File: src/rtl/dmem_arbiter.sv
// Data-memory arbiter: shares one synchronous-read memory port between the CPU and a
// debug/loader port, with a starvation bound on how long the debug port can be held off.
module dmem_arbiter #(
    parameter int ADDR_W       = 8,
    parameter int DATA_W       = 16,
    parameter int STARVE_LIMIT = 4
) (
    input  logic              clk,
    input  logic              rst,
    input  logic              cpu_req,
    input  logic              cpu_we,
    input  logic [ADDR_W-1:0] cpu_addr,
    input  logic [DATA_W-1:0] cpu_wdata,
    output logic [DATA_W-1:0] cpu_rdata,
    output logic              cpu_stall,
    input  logic              dbg_req,
    input  logic              dbg_we,
    input  logic [ADDR_W-1:0] dbg_addr,
    input  logic [DATA_W-1:0] dbg_wdata,
    output logic              dbg_ack,
    output logic [DATA_W-1:0] dbg_rdata,
    output logic              mem_en,
    output logic              mem_we,
    output logic [ADDR_W-1:0] mem_addr,
    output logic [DATA_W-1:0] mem_wdata,
    input  logic [DATA_W-1:0] mem_rdata,
    output logic              dbg_state
);

    // Handshake: the debug side holds dbg_req (and its command) level until it sees
    // dbg_ack, a single-cycle pulse the cycle after its grant; the CPU holds cpu_req
    // while cpu_stall is high. A request is consumed only in a granted cycle.
    typedef enum logic {
        D_IDLE = 1'b0,
        D_ACK  = 1'b1
    } dstate_t;

    localparam logic [3:0] LIMIT = 4'(STARVE_LIMIT);

    dstate_t           state;
    logic [3:0]        starve_cnt;
    logic              rd_pend;
    logic [DATA_W-1:0] rdata_q;
    logic              dbg_elig;
    logic              dbg_gnt;
    logic              cpu_gnt;

    always_comb begin
        dbg_elig = !rst && (state == D_IDLE) && dbg_req;
        dbg_gnt  = dbg_elig && (!cpu_req || (starve_cnt >= LIMIT));
        cpu_gnt  = !rst && cpu_req && !dbg_gnt;
    end

    always_comb begin
        mem_en    = dbg_gnt || cpu_gnt;
        mem_we    = dbg_gnt ? dbg_we    : (cpu_gnt && cpu_we);
        mem_addr  = dbg_gnt ? dbg_addr  : cpu_addr;
        mem_wdata = dbg_gnt ? dbg_wdata : cpu_wdata;
    end

    assign cpu_stall = !rst && cpu_req && !cpu_gnt;
    assign cpu_rdata = mem_rdata;
    // Gated by rst so a reset landing in the ack cycle swallows the pulse immediately.
    assign dbg_ack   = !rst && (state == D_ACK);
    assign dbg_rdata = rst ? '0 : rdata_q;
    assign dbg_state = (state == D_ACK);

    always_ff @(posedge clk) begin
        if (rst) begin
            state      <= D_IDLE;
            starve_cnt <= '0;
            rd_pend    <= 1'b0;
            rdata_q    <= '0;
        end else begin
            case (state)
                D_IDLE: begin
                    if (dbg_gnt) begin
                        state   <= D_ACK;
                        rd_pend <= !dbg_we;
                    end
                end
                D_ACK: begin
                    state <= D_IDLE;
                    if (rd_pend) begin
                        rdata_q <= mem_rdata;
                    end
                end
                default: state <= D_IDLE;
            endcase

            // A withdrawn or completed debug request restarts the starvation window.
            if (dbg_elig && !dbg_gnt) begin
                if (starve_cnt < LIMIT) begin
                    starve_cnt <= starve_cnt + 4'd1;
                end
            end else begin
                starve_cnt <= '0;
            end
        end
    end

endmodule

File: config.mk
export PLATFORM = asap7
export DESIGN_NAME = dmem_arbiter
export DESIGN_NICKNAME = d
export VERILOG_FILES = /design/src/rtl/dmem_arbiter.sv
export SDC_FILE = /design/constraint.sdc
export NUM_CORES = 1
export LEC_CHECK = 0
export BUFFER_PORTS_ARGS = -buffer_cell BUFx2_ASAP7_75t_R
export CORE_MARGIN = 1.2
export CORE_UTILIZATION = 40
export CORNER = TC
export CTS_CLUSTER_DIAMETER = 25
export DETAILED_ROUTE_END_ITERATION = 10
export PLACE_DENSITY_LB_ADDON = 0.15
export SETUP_SLACK_MARGIN = 30.0
export SYNTH_ARGS = -nofsm -noshare
export SYNTH_HDL_FRONTEND = slang
export SYNTH_SLANG_ARGS = --single-unit
File: constraint.sdc
# times in ps, capacitances in fF
create_clock -name clk -period 260 [get_ports clk]
set_input_delay 13 -clock clk [delete_from_list [all_inputs] [get_ports clk]]
set_output_delay 13 -clock clk [all_outputs]
set_load 5 [all_outputs]
==> impl_metrics.json, run 1 <==
{
  "run_status": "complete, but fails checks",
  "failing_checks": "negative setup slack",
  "pin_count": 131,
  "antennaDiodeCount": 0,
  "later_pin_clock_latency_in_the_skew_report_ps": 49,
  "crit_path_max_fanout": 19,
  "final_cell_area_sq_um": 35.9,
  "grt_max_degree": 50,
  "detailed_route_wl_um": 700,
  "vias_in_the_first_global_route": 2292,
  "yosysTopAreaCell": "DFFHQNx1",
  "cts.clk_slew.worst_paths_ps": 40,
  "detailedRoute.firstPassIterationCount": 3,
  "final_cell_count_no_fill": 371,
  "arrival_ps": 257,
  "rows": 26,
  "p_leak_uw": 0.0352,
  "r2r.worst_path.cells": 6,
  "synth_comb_area_leader": "simple AND/OR/NAND/NOR gates",
  "port_buffers": 130,
  "clk_root_buffer_cell": "BUFx2",
  "grt_setup_unrepaired": "true",
  "critPathRequiredTime_ps": 247,
  "report.power.total_uw": 277,
  "fmaxAchievable_ghz": 3.71,
  "final_report_max_slew_violation_count": 0,
  "placed_cells_incl_taps": 329,
  "power_per_cell_area_nw_per_um2": 7740,
  "timing.critical_path.from_type": "flop",
  "chipWidth_um": 9.78,
  "layout-drive-gt1-share": 0.683,
  "filler_cell_count": 295,
  "dpl_cell_area_sq_um": 30.1,
  "ys_warn_count": 1,
  "hp-start": "mem_rdata[9]",
  "worstSetupStartpoint": "starve_cnt[2]$_SDFFE_PP0N_",
  "postRouteAntennaNets": 0,
  "layout_min_cycle_time_ps": 270,
  "postSynth.asyncResetShare": 0,
  "drt_drc_violations_left": 0,
  "final_net_count": 390,
  "dpl.hpwl_um": 513,
  "synthesized_area_per_cell_sq_um": 0.124,
  "wire_length_of_the_first_global_routing_pass_um": 1080,
  "max_slew.worst_pin.slew_ps": 74.7,
  "timing.clock.skew_ps": 4.79,
  "design.core.area_sq_um": 51.2,
  "whs_ps": 7.07,
  "routed_wl_per_cell_um": 1.89,
  "synth_cell_type_count": 26,
  "setup_viol_count_final": 25,
  "min_period_over_period": 1.04,
  "synthTopCellsByArea": "DFFHQNx1, AND4x1, OA211x2",
  "synth_largest_type_area_fraction": 0.294,
  "synth_seq_cells": 22,
  "die_h_um": 9.78,
  "dr.first_iter.drc_count": 20,
  "critical_path_capture_point_type": "primary output",
  "criticalPathCategory": "flop to primary output",
  "max-clock-path-buffers": 2,
  "max_stage_delay_ps": 71,
  "cts_inserted_buffers": 3,
  "cap_violations": 0,
  "synth-simple-area-share": 0.331,
  "synth-xor-area-share": 0,
  "clkSinkCount": 22,
  "rr_startpoint": "dbg_state$_SDFF_PP0_",
  "slowest_stage": "DFFHQNx1",
  "hp-class": "primary input to flop",
  "synth_compound_gate_area_share": 0.214,
  "grt_remaining_overflow": 0,
  "synthFlopType": "DFFHQNx1",
  "areaGrowthSynthToFinish_pct": 64.4,
  "netlist_area_sq_um": 21.8,
  "effective_utilization_at_floorplan": 0.426,
  "clock_tree_from_tritoncts": "built",
  "finalHoldViolCount": 0,
  "worst_slack_ps": -9.69,
  "avgViaCountPerCell": 6.32,
  "worstHoldPathCells": 3,
  "finalWeightedCongestion": 0.572,
  "synth_fp_nets": 246,
  "maxSlewHeadroom": 0.767,
  "cts.htree.levels": 1,
  "synth_adder_area_share": 0,
  "path_cells": "NAND3x2 -> BUFx6f -> AND4x1 -> AO21x1 -> BUFx3",
  "dr_vias": 2345,
  "synth_cells": 176,
  "fp.dieArea_sq_um": 95.7,
  "ir_worst_vdd_mv": 2.26,
  "seq_area_frac_synth": 0.294,
  "grt_util_all_layers": 0.0862
}
-- metrics by stage --
| stage | util | setup TNS (ps) | setup WS, ps |
|---|---|---|---|
| finish | 0.701 | -154 | -9.69 |
| global route | 0.701 | -344 | -17.8 |
| CTS | 0.691 | -154 | -10.6 |
| detailed placement | 0.589 | 0 | 13.4 |
| global placement | 0.589 | 0 | 16.4 |
| floorplan | - | 0 | 47.7 |
-- kinds of logic (layout without fill, tap and decap cells) --
group	Yosys count	count (layout)
DFF	22	22
and+or+nand+nor	72	76
AOI/OAI and AO/OA	44	44
other	1	1
buffers and inverters	37	176
-- cell usage in the layout (no fill, tap or decap), drive strengths merged --
cell	n
AND5	1
OR3	1
BUF	172
DFFHQN	22
AND2	4
OA21	1
NOR2	18
OA211	16
OR2	1
AND3	3
INV	4
NAND2	17
OAI21	1
TIELO	1
AND4	27
AO21	25
NAND3	4
AOI211	1
-- critical path: cells and delay by family (launching register included) --
family	cells	cell delay, ps
DFF	1	71
and+or+nand+nor	2	62
buffers and inverters	2	52
AOI/OAI and AO/OA	1	17
-- flip-flops by register name (all words and copies together) (netlist names) --
| signal | flops |
|---|---|
| dbg_state | 1 |
| rdata_q | 16 |
| rd_pend | 1 |
| starve_cnt | 4 |
-- layout make-up --
class | instances | area, sq um | share of cell area
well taps | 52 | 1.52 | 0.0423
clock buffers | 3 | 0.219 | 0.00610
tie cells | 1 | 0.0437 | 0.00122
inverters | 3 | 0.233 | 0.00650
multi-input cells | 120 | 12.9 | 0.361
repair buffers | 169 | 14.4 | 0.402
flip-flops and latches | 22 | 6.42 | 0.179
clock inverters | 1 | 0.0729 | 0.00203
-- report_power, final --
part	total (uW)	switching (uW)	internal (uW)	leakage, uW
logic	128	63.5	64.2	0.0301
clock network	45.0	31.3	13.6	0.000281
registers	105	2.16	103	0.00485
total	277	97.0	180	0.0352
-- routing by layer --
layer	track usage	part of all wire	vias up	routed length, um
M4	0.0300	0.080	121	56
M2	0.154	0.30	1123	210
M5	0.0773	0.17	0	116
M1	-	-	900	-
M7	0	0	-	0
M3	0.164	0.45	201	317
M6	0	0	0	0
-- timing repair --
| item | in CTS | in global routing |
|---|---|---|
| gates resized for setup | 59 | 9 |
| cloned | 4 | 0 |
| hold buffers | 18 | 0 |
| setup endpoints to repair | 27 | 36 |
| pin swaps | 7 | 10 |
| hold endpoints to repair | 18 | 0 |
| setup buffers | 15 | 1 |
-- path summary, 6_finish.rpt --
kind	endpoint	slack, ps
hold / removal	rdata_q[9]$_SDFFE_PP0P_	7
setup / recovery	mem_addr[1]	-10
setup reg to reg	starve_cnt[1]$_SDFFE_PP0N_	32
hold reg to reg	rd_pend$_SDFFE_PP0P_	61
-- synthesized netlist by cell type, drive strengths merged (2+ instances only) --
cell and n:
BUF 34, AND4 27, AO21 25, DFFHQN 22, NOR2 18, NAND2 17
OA211 16, AND3 3, INV 3, AND2 2, NAND3 2
No activity file was read; power rests on OpenSTA's default activity.
==> run 2, diff against run 1 <==
Settings changed: SKIP_CTS_REPAIR_TIMING set to 1.
==> run 2 against run 1 <==
Net effect: the run still ends with negative setup slack unresolved; die area did not move; combinational power hardly changed; final area fell by 0.93%; clock power fell by 0.9%; sequential power hardly changed; critical path depth rose by 1; register-to-register slack got worse by 3 ps; clock skew down 0.13 ps; sequential cell count did not move; count of clock-buffer cells in the layout unchanged.
==> impl_metrics.json, run 2 (same netlist as run 1, synthesis figures left out) <==
{
  "p_leak_uw": 0.0354,
  "cell_internal_pwr_uw": 181,
  "fp.dieArea_sq_um": 95.7,
  "critical_path_capture_point_type": "primary output",
  "vias_in_the_first_global_route": 2038,
  "pin_count": 131,
  "crit_path_max_fanout": 5,
  "share_comb_of_total_power": 0.459,
  "final_net_count": 385,
  "clk_root_buffer_cell": "BUFx2",
  "detailed_route_wl_um": 695,
  "layout.core_utilization": 0.694,
  "final_report_max_slew_violation_count": 0,
  "most_common_cell_after_layout_fill_and_taps_aside": "BUFx2",
  "drt_drc_violations_left": 0,
  "p_sw_frac": 0.346,
  "top_register": "rdata_q",
  "path_cells": "NAND3x2 -> BUFx6f -> BUFx12f -> AND4x1 -> AO21x2 -> BUFx6f",
  "dr.first_iter.drc_count": 22,
  "worst_slack_ps": -21.0,
  "critical_path.most_common_cell": "BUFx6f",
  "total_area_of_multi_input_combinational_cells_sq_um": 12.5,
  "layout-drive-gt1-share": 0.682,
  "grt_max_degree": 48,
  "rows": 26,
  "grt_util_all_layers": 0.0752,
  "arrival_ps": 268,
  "reg.largest.list": "rdata_q x16, starve_cnt x4",
  "share_clk_of_total_power": 0.161,
  "clock_tree_from_tritoncts": "built",
  "avgViaCountPerCell": 6.20,
  "detailedRoute.firstPassIterationCount": 3,
  "die_h_um": 9.78,
  "run_status": "complete, but fails checks",
  "filler_cell_count": 281,
  "critPathRequiredTime_ps": 247,
  "antennaDiodeCount": 0,
  "criticalPathCategory": "flop to primary output",
  "port_buffers": 130,
  "layout.cells.most_common_list": "BUFx2, AND4x1, BUFx6f",
  "cap_violations": 0,
  "finalWeightedCongestion": 0.572,
  "setup-tns-final_ps": -426,
  "max-clock-path-buffers": 2,
  "timing.critical_path.from_type": "flop",
  "cts.clk_slew.worst_paths_ps": 39,
  "grt_setup_unrepaired": "true",
  "finalHoldViolCount": 0,
  "areaGrowthSynthToFinish_pct": 62.9,
  "grt_remaining_overflow": 0,
  "total_switching_power_uw": 95.8,
  "pre_cts_ws_ps": 13.4,
  "reg_area_sq_um": 6.43,
  "cts.htree.levels": 1,
  "setup_viol_count_final": 25,
  "layout_min_cycle_time_ps": 281,
  "share_seq_of_total_power": 0.380,
  "routed_wl_per_cell_um": 1.90,
  "wire_length_of_the_first_global_routing_pass_um": 943,
  "hp-class": "primary input to flop",
  "fmaxAchievable_ghz": 3.56,
  "cts_inserted_buffers": 3,
  "effective_utilization_at_floorplan": 0.426,
  "timing.clock.skew_ps": 4.66,
  "maxSlewHeadroom": 0.771,
  "ir_worst_vdd_mv": 2.23,
  "max_stage_delay_ps": 73,
  "postRouteAntennaNets": 0,
  "largest_register_ffs": 16,
  "chipWidth_um": 9.78,
  "min_period_over_period": 1.08,
  "dr_vias": 2270,
  "clkSinkCount": 22,
  "max_slew.worst_pin.slew_ps": 73.4,
  "failing_checks": "negative setup slack",
  "design.core.area_sq_um": 51.2,
  "report.power.total_uw": 276,
  "dpl.hpwl_um": 513,
  "later_pin_clock_latency_in_the_skew_report_ps": 48,
  "power_per_cell_area_nw_per_um2": 7780,
  "whs_ps": 4.01,
  "slowest_stage": "DFFHQNx1"
}
==> run 2: cell types whose count changed in the layout (fill, tap and decap cells not counted), sizes merged <==
cell   previous run  this run
AND2              4         3
BUF             172       169
NAND3             4         3
==> run 2: power groups by stage <==
stage	clock (uW)	combinational [uW]	sequential, uW
2_1_floorplan	0	70.8	109
3_5_place_dp	0	100	110
4_1_cts	46.0	100	105
5_1_grt	48.5	131	105
6_report	44.6	127	105
3_3_place_gp	0	100	110
==> run 2: worst paths after layout <==
path,start,endpoint,slack [ps],cells after the start
max,starve_cnt[2]$_SDFFE_PP0N_,mem_wdata[2],-21,6
min reg2reg,rd_pend$_SDFFE_PP0P_,rd_pend$_SDFFE_PP0P_,61,1
max reg2reg,starve_cnt[2]$_SDFFE_PP0N_,rd_pend$_SDFFE_PP0P_,29,7
min,dbg_we,rd_pend$_SDFFE_PP0P_,4,3
==> run 2: metal layers <==
metal	vias to the layer above	track usage	wire [um]
M7	-	0	0
M6	0	0	0
M5	0	0.0782	114
M4	119	0.0316	55
M3	192	0.138	305
M2	1071	0.126	219
M1	888	-	-
==> run 2: cell type report <==
cell class	count	share of cell area
Sequential cell	22	0.181
Tie cell	1	0.00123
Timing Repair Buffer	166	0.409
Clock inverter	1	0.00205
Clock buffer	3	0.00616
Multi-Input combinational cell	118	0.352
Tap cell	52	0.0427
Inverter	3	0.00657
==> run 2: per-stage QoR <==
step	instance area, sq um	cells
3_3_place_gp	30.1	329
5_1_grt	35.5	366
6_report	35.5	366
3_5_place_dp	30.1	329
4_1_cts	30.4	333
2_1_floorplan	21.8	176
==> run 2: worst max-delay path, delay by kind of cell, from the launching register on <==
kind / cells / cell delay [ps]
AO/OA/AOI/OAI: 1 / 20
flip-flops: 1 / 73
buffers and inverters: 3 / 62
AND/OR/NAND/NOR: 2 / 62
==> run 3, diff against run 2 <==
Settings changed: HOLD_SLACK_MARGIN set to 5.0, PLACE_DENSITY set to 0.86, PLACE_DENSITY_LB_ADDON 0.15 to not set.
==> run 3 against run 2 <==
Net effect: the run still ends with negative setup slack unresolved; hold slack gained 3.4 ps; final area increased by 0.78%; first-iteration DRC count rose to 2.6 times the previous value; utilization rose by 0.54 points; sequential cell count is the same; die area is the same; global-route usage is 0.12 points higher; final cell count increased by 1.1%; count of clock-buffer cells in the layout did not move; critical endpoint is now mem_wdata[10]; largest cell class unchanged.
==> impl_metrics.json, run 3 (same netlist as run 1, synthesis figures left out) <==
{
  "slowest_stage": "DFFHQNx2",
  "antennaDiodeCount": 0,
  "timing.critical_path.from_type": "flop",
  "grt_setup_unrepaired": "true",
  "pin_count": 131,
  "cap_violations": 0,
  "clk_root_buffer_cell": "BUFx2",
  "timing.clock.skew_ps": 5.43,
  "dpl_cell_area_sq_um": 30.0,
  "drt_drc_violations_left": 0,
  "criticalPathCategory": "flop to primary output",
  "crit_end": "mem_wdata[10]",
  "m3_wirelength_um": 329,
  "fmaxAchievable_ghz": 3.46,
  "r2r_end": "rd_pend$_SDFFE_PP0P_",
  "ir_worst_vdd_mv": 2.19,
  "rows": 26,
  "cts.clk_slew.worst_paths_ps": 40,
  "run_status": "complete, but fails checks",
  "setup-tns-final_ps": -670,
  "rr_startpoint": "starve_cnt[3]$_SDFFE_PP0N_",
  "wire_length_of_the_first_global_routing_pass_um": 969,
  "die_h_um": 9.78,
  "postRouteAntennaNets": 0,
  "reg.largest.list": "rdata_q x16, starve_cnt x4",
  "vias_in_the_first_global_route": 2085,
  "dpl.hpwl_um": 512,
  "clock_tree_from_tritoncts": "built",
  "reg2reg_setup_slack_ps": 14,
  "grt_max_degree": 48,
  "port_buffers": 130,
  "detailed_route_wl_um": 733,
  "layout-drive-gt1-share": 0.682,
  "layout_min_cycle_time_ps": 289,
  "worstSetupStartpoint": "starve_cnt[3]$_SDFFE_PP0N_",
  "final_report_max_slew_violation_count": 0,
  "maxUsedRoutingLayer": "M5",
  "critical_path_capture_point_type": "primary output",
  "crit_path_max_fanout": 8,
  "cts_inserted_buffers": 3,
  "power_per_cell_area_nw_per_um2": 7770,
  "cts.htree.levels": 1,
  "fp.dieArea_sq_um": 95.7,
  "top_register": "rdata_q",
  "effective_utilization_at_floorplan": 0.426,
  "filler_cell_count": 263,
  "final_cell_area_sq_um": 35.8,
  "avgViaCountPerCell": 6.41,
  "max_slew.worst_pin.slew_ps": 82.7,
  "reg_area_sq_um": 6.44,
  "clkSinkCount": 22,
  "detail_route.wirelength.m2_um": 221,
  "worst_slack_ps": -28.8,
  "min_period_over_period": 1.11,
  "later_pin_clock_latency_in_the_skew_report_ps": 49,
  "max_stage_delay_ps": 81,
  "grt_remaining_overflow": 0,
  "detailedRoute.firstPassIterationCount": 4,
  "dr_vias": 2371,
  "areaGrowthSynthToFinish_pct": 64.2,
  "layout.cells.most_common_list": "BUFx2, AND4x1, BUFx6f",
  "finalHoldViolCount": 0,
  "total_area_of_multi_input_combinational_cells_sq_um": 13.3,
  "grt_util_all_layers": 0.0764,
  "finalWeightedCongestion": 0.596,
  "routed_wl_per_cell_um": 1.98,
  "failing_checks": "negative setup slack",
  "maxSlewHeadroom": 0.741,
  "critPathRequiredTime_ps": 247,
  "setup_viol_count_final": 25,
  "final_net_count": 389,
  "arrival_ps": 276,
  "m4_wirelength_um": 62,
  "p_leak_uw": 0.0344,
  "hp-class": "primary input to flop",
  "dr.first_iter.drc_count": 57,
  "chipWidth_um": 9.78,
  "r2r.worst_path.cells": 6,
  "path_cells": "NAND3x2 -> BUFx6f -> AND4x1 -> AO21x1 -> BUFx3",
  "design.core.area_sq_um": 51.2,
  "largest_register_ffs": 16,
  "max-clock-path-buffers": 2,
  "most_common_cell_after_layout_fill_and_taps_aside": "BUFx2"
}
[run 3: changes by cell type in the layout (fill, tap and decap cells not counted), sizes merged]
| cell | delta |
|---|---|
| NAND3 | +3 |
| AND2 | +1 |
[run 3: worst min path at each step]
| stage | start | end | slack, ps | cells after the start |
|---|---|---|---|---|
| 2_1_floorplan | rst | rd_pend$_SDFFE_PP0P_ | 27 | 2 |
| 3_5_place_dp | mem_rdata[13] | rdata_q[13]$_SDFFE_PP0P_ | 50 | 2 |
| 5_1_grt | mem_rdata[10] | rdata_q[10]$_SDFFE_PP0P_ | 5 | 3 |
| 3_3_place_gp | mem_rdata[11] | rdata_q[11]$_SDFFE_PP0P_ | 50 | 2 |
| 6_report | mem_rdata[10] | rdata_q[10]$_SDFFE_PP0P_ | 7 | 3 |
| 4_1_cts | mem_rdata[13] | rdata_q[13]$_SDFFE_PP0P_ | -11 | 2 |
[run 3: report_power, final]
part | internal (uW) | switching, uW
combinational | 63.2 | 64.7
clock | 13.6 | 31.6
sequential | 103 | 2.59
total | 179 | 98.9
[run 3: per-stage QoR]
stage	power [uW]	utilization	instances	setup WS (ps)	hold WS [ps]
2_1_floorplan	180	-	176	47.7	27.4
3_3_place_gp	208	0.587	328	12.5	49.8
3_5_place_dp	209	0.587	328	6.12	50.1
4_1_cts	251	0.593	332	-54.5	-11.1
5_1_grt	286	0.700	370	-36.8	5.07
6_report	278	0.700	370	-28.8	7.38
[run 3: worst max-delay path: cells and delay by family (launching register included)]
kind | cells | cell delay [ps]
AO/OA/AOI/OAI | 1 | 18
flip-flops | 1 | 81
AND/OR/NAND/NOR | 2 | 72
buffers and inverters | 2 | 53
[run 3: final cells by class]
cell class              count  area share
repair buffers            166       0.391
multi-input cells         122       0.371
flip-flops and latches     22       0.180
well taps                  52      0.0423
inverters                   3     0.00651
clock buffers               3     0.00611
clock inverters             1     0.00204
tie cells                   1     0.00122
[run 3: routing by layer]
layer | global-route usage | vias to the layer above
M1 | - | 902
M2 | 0.133 | 1155
M3 | 0.140 | 196
M4 | 0.0275 | 118
M5 | 0.0790 | 0
M6 | 0 | 0
M7 | 0 | -
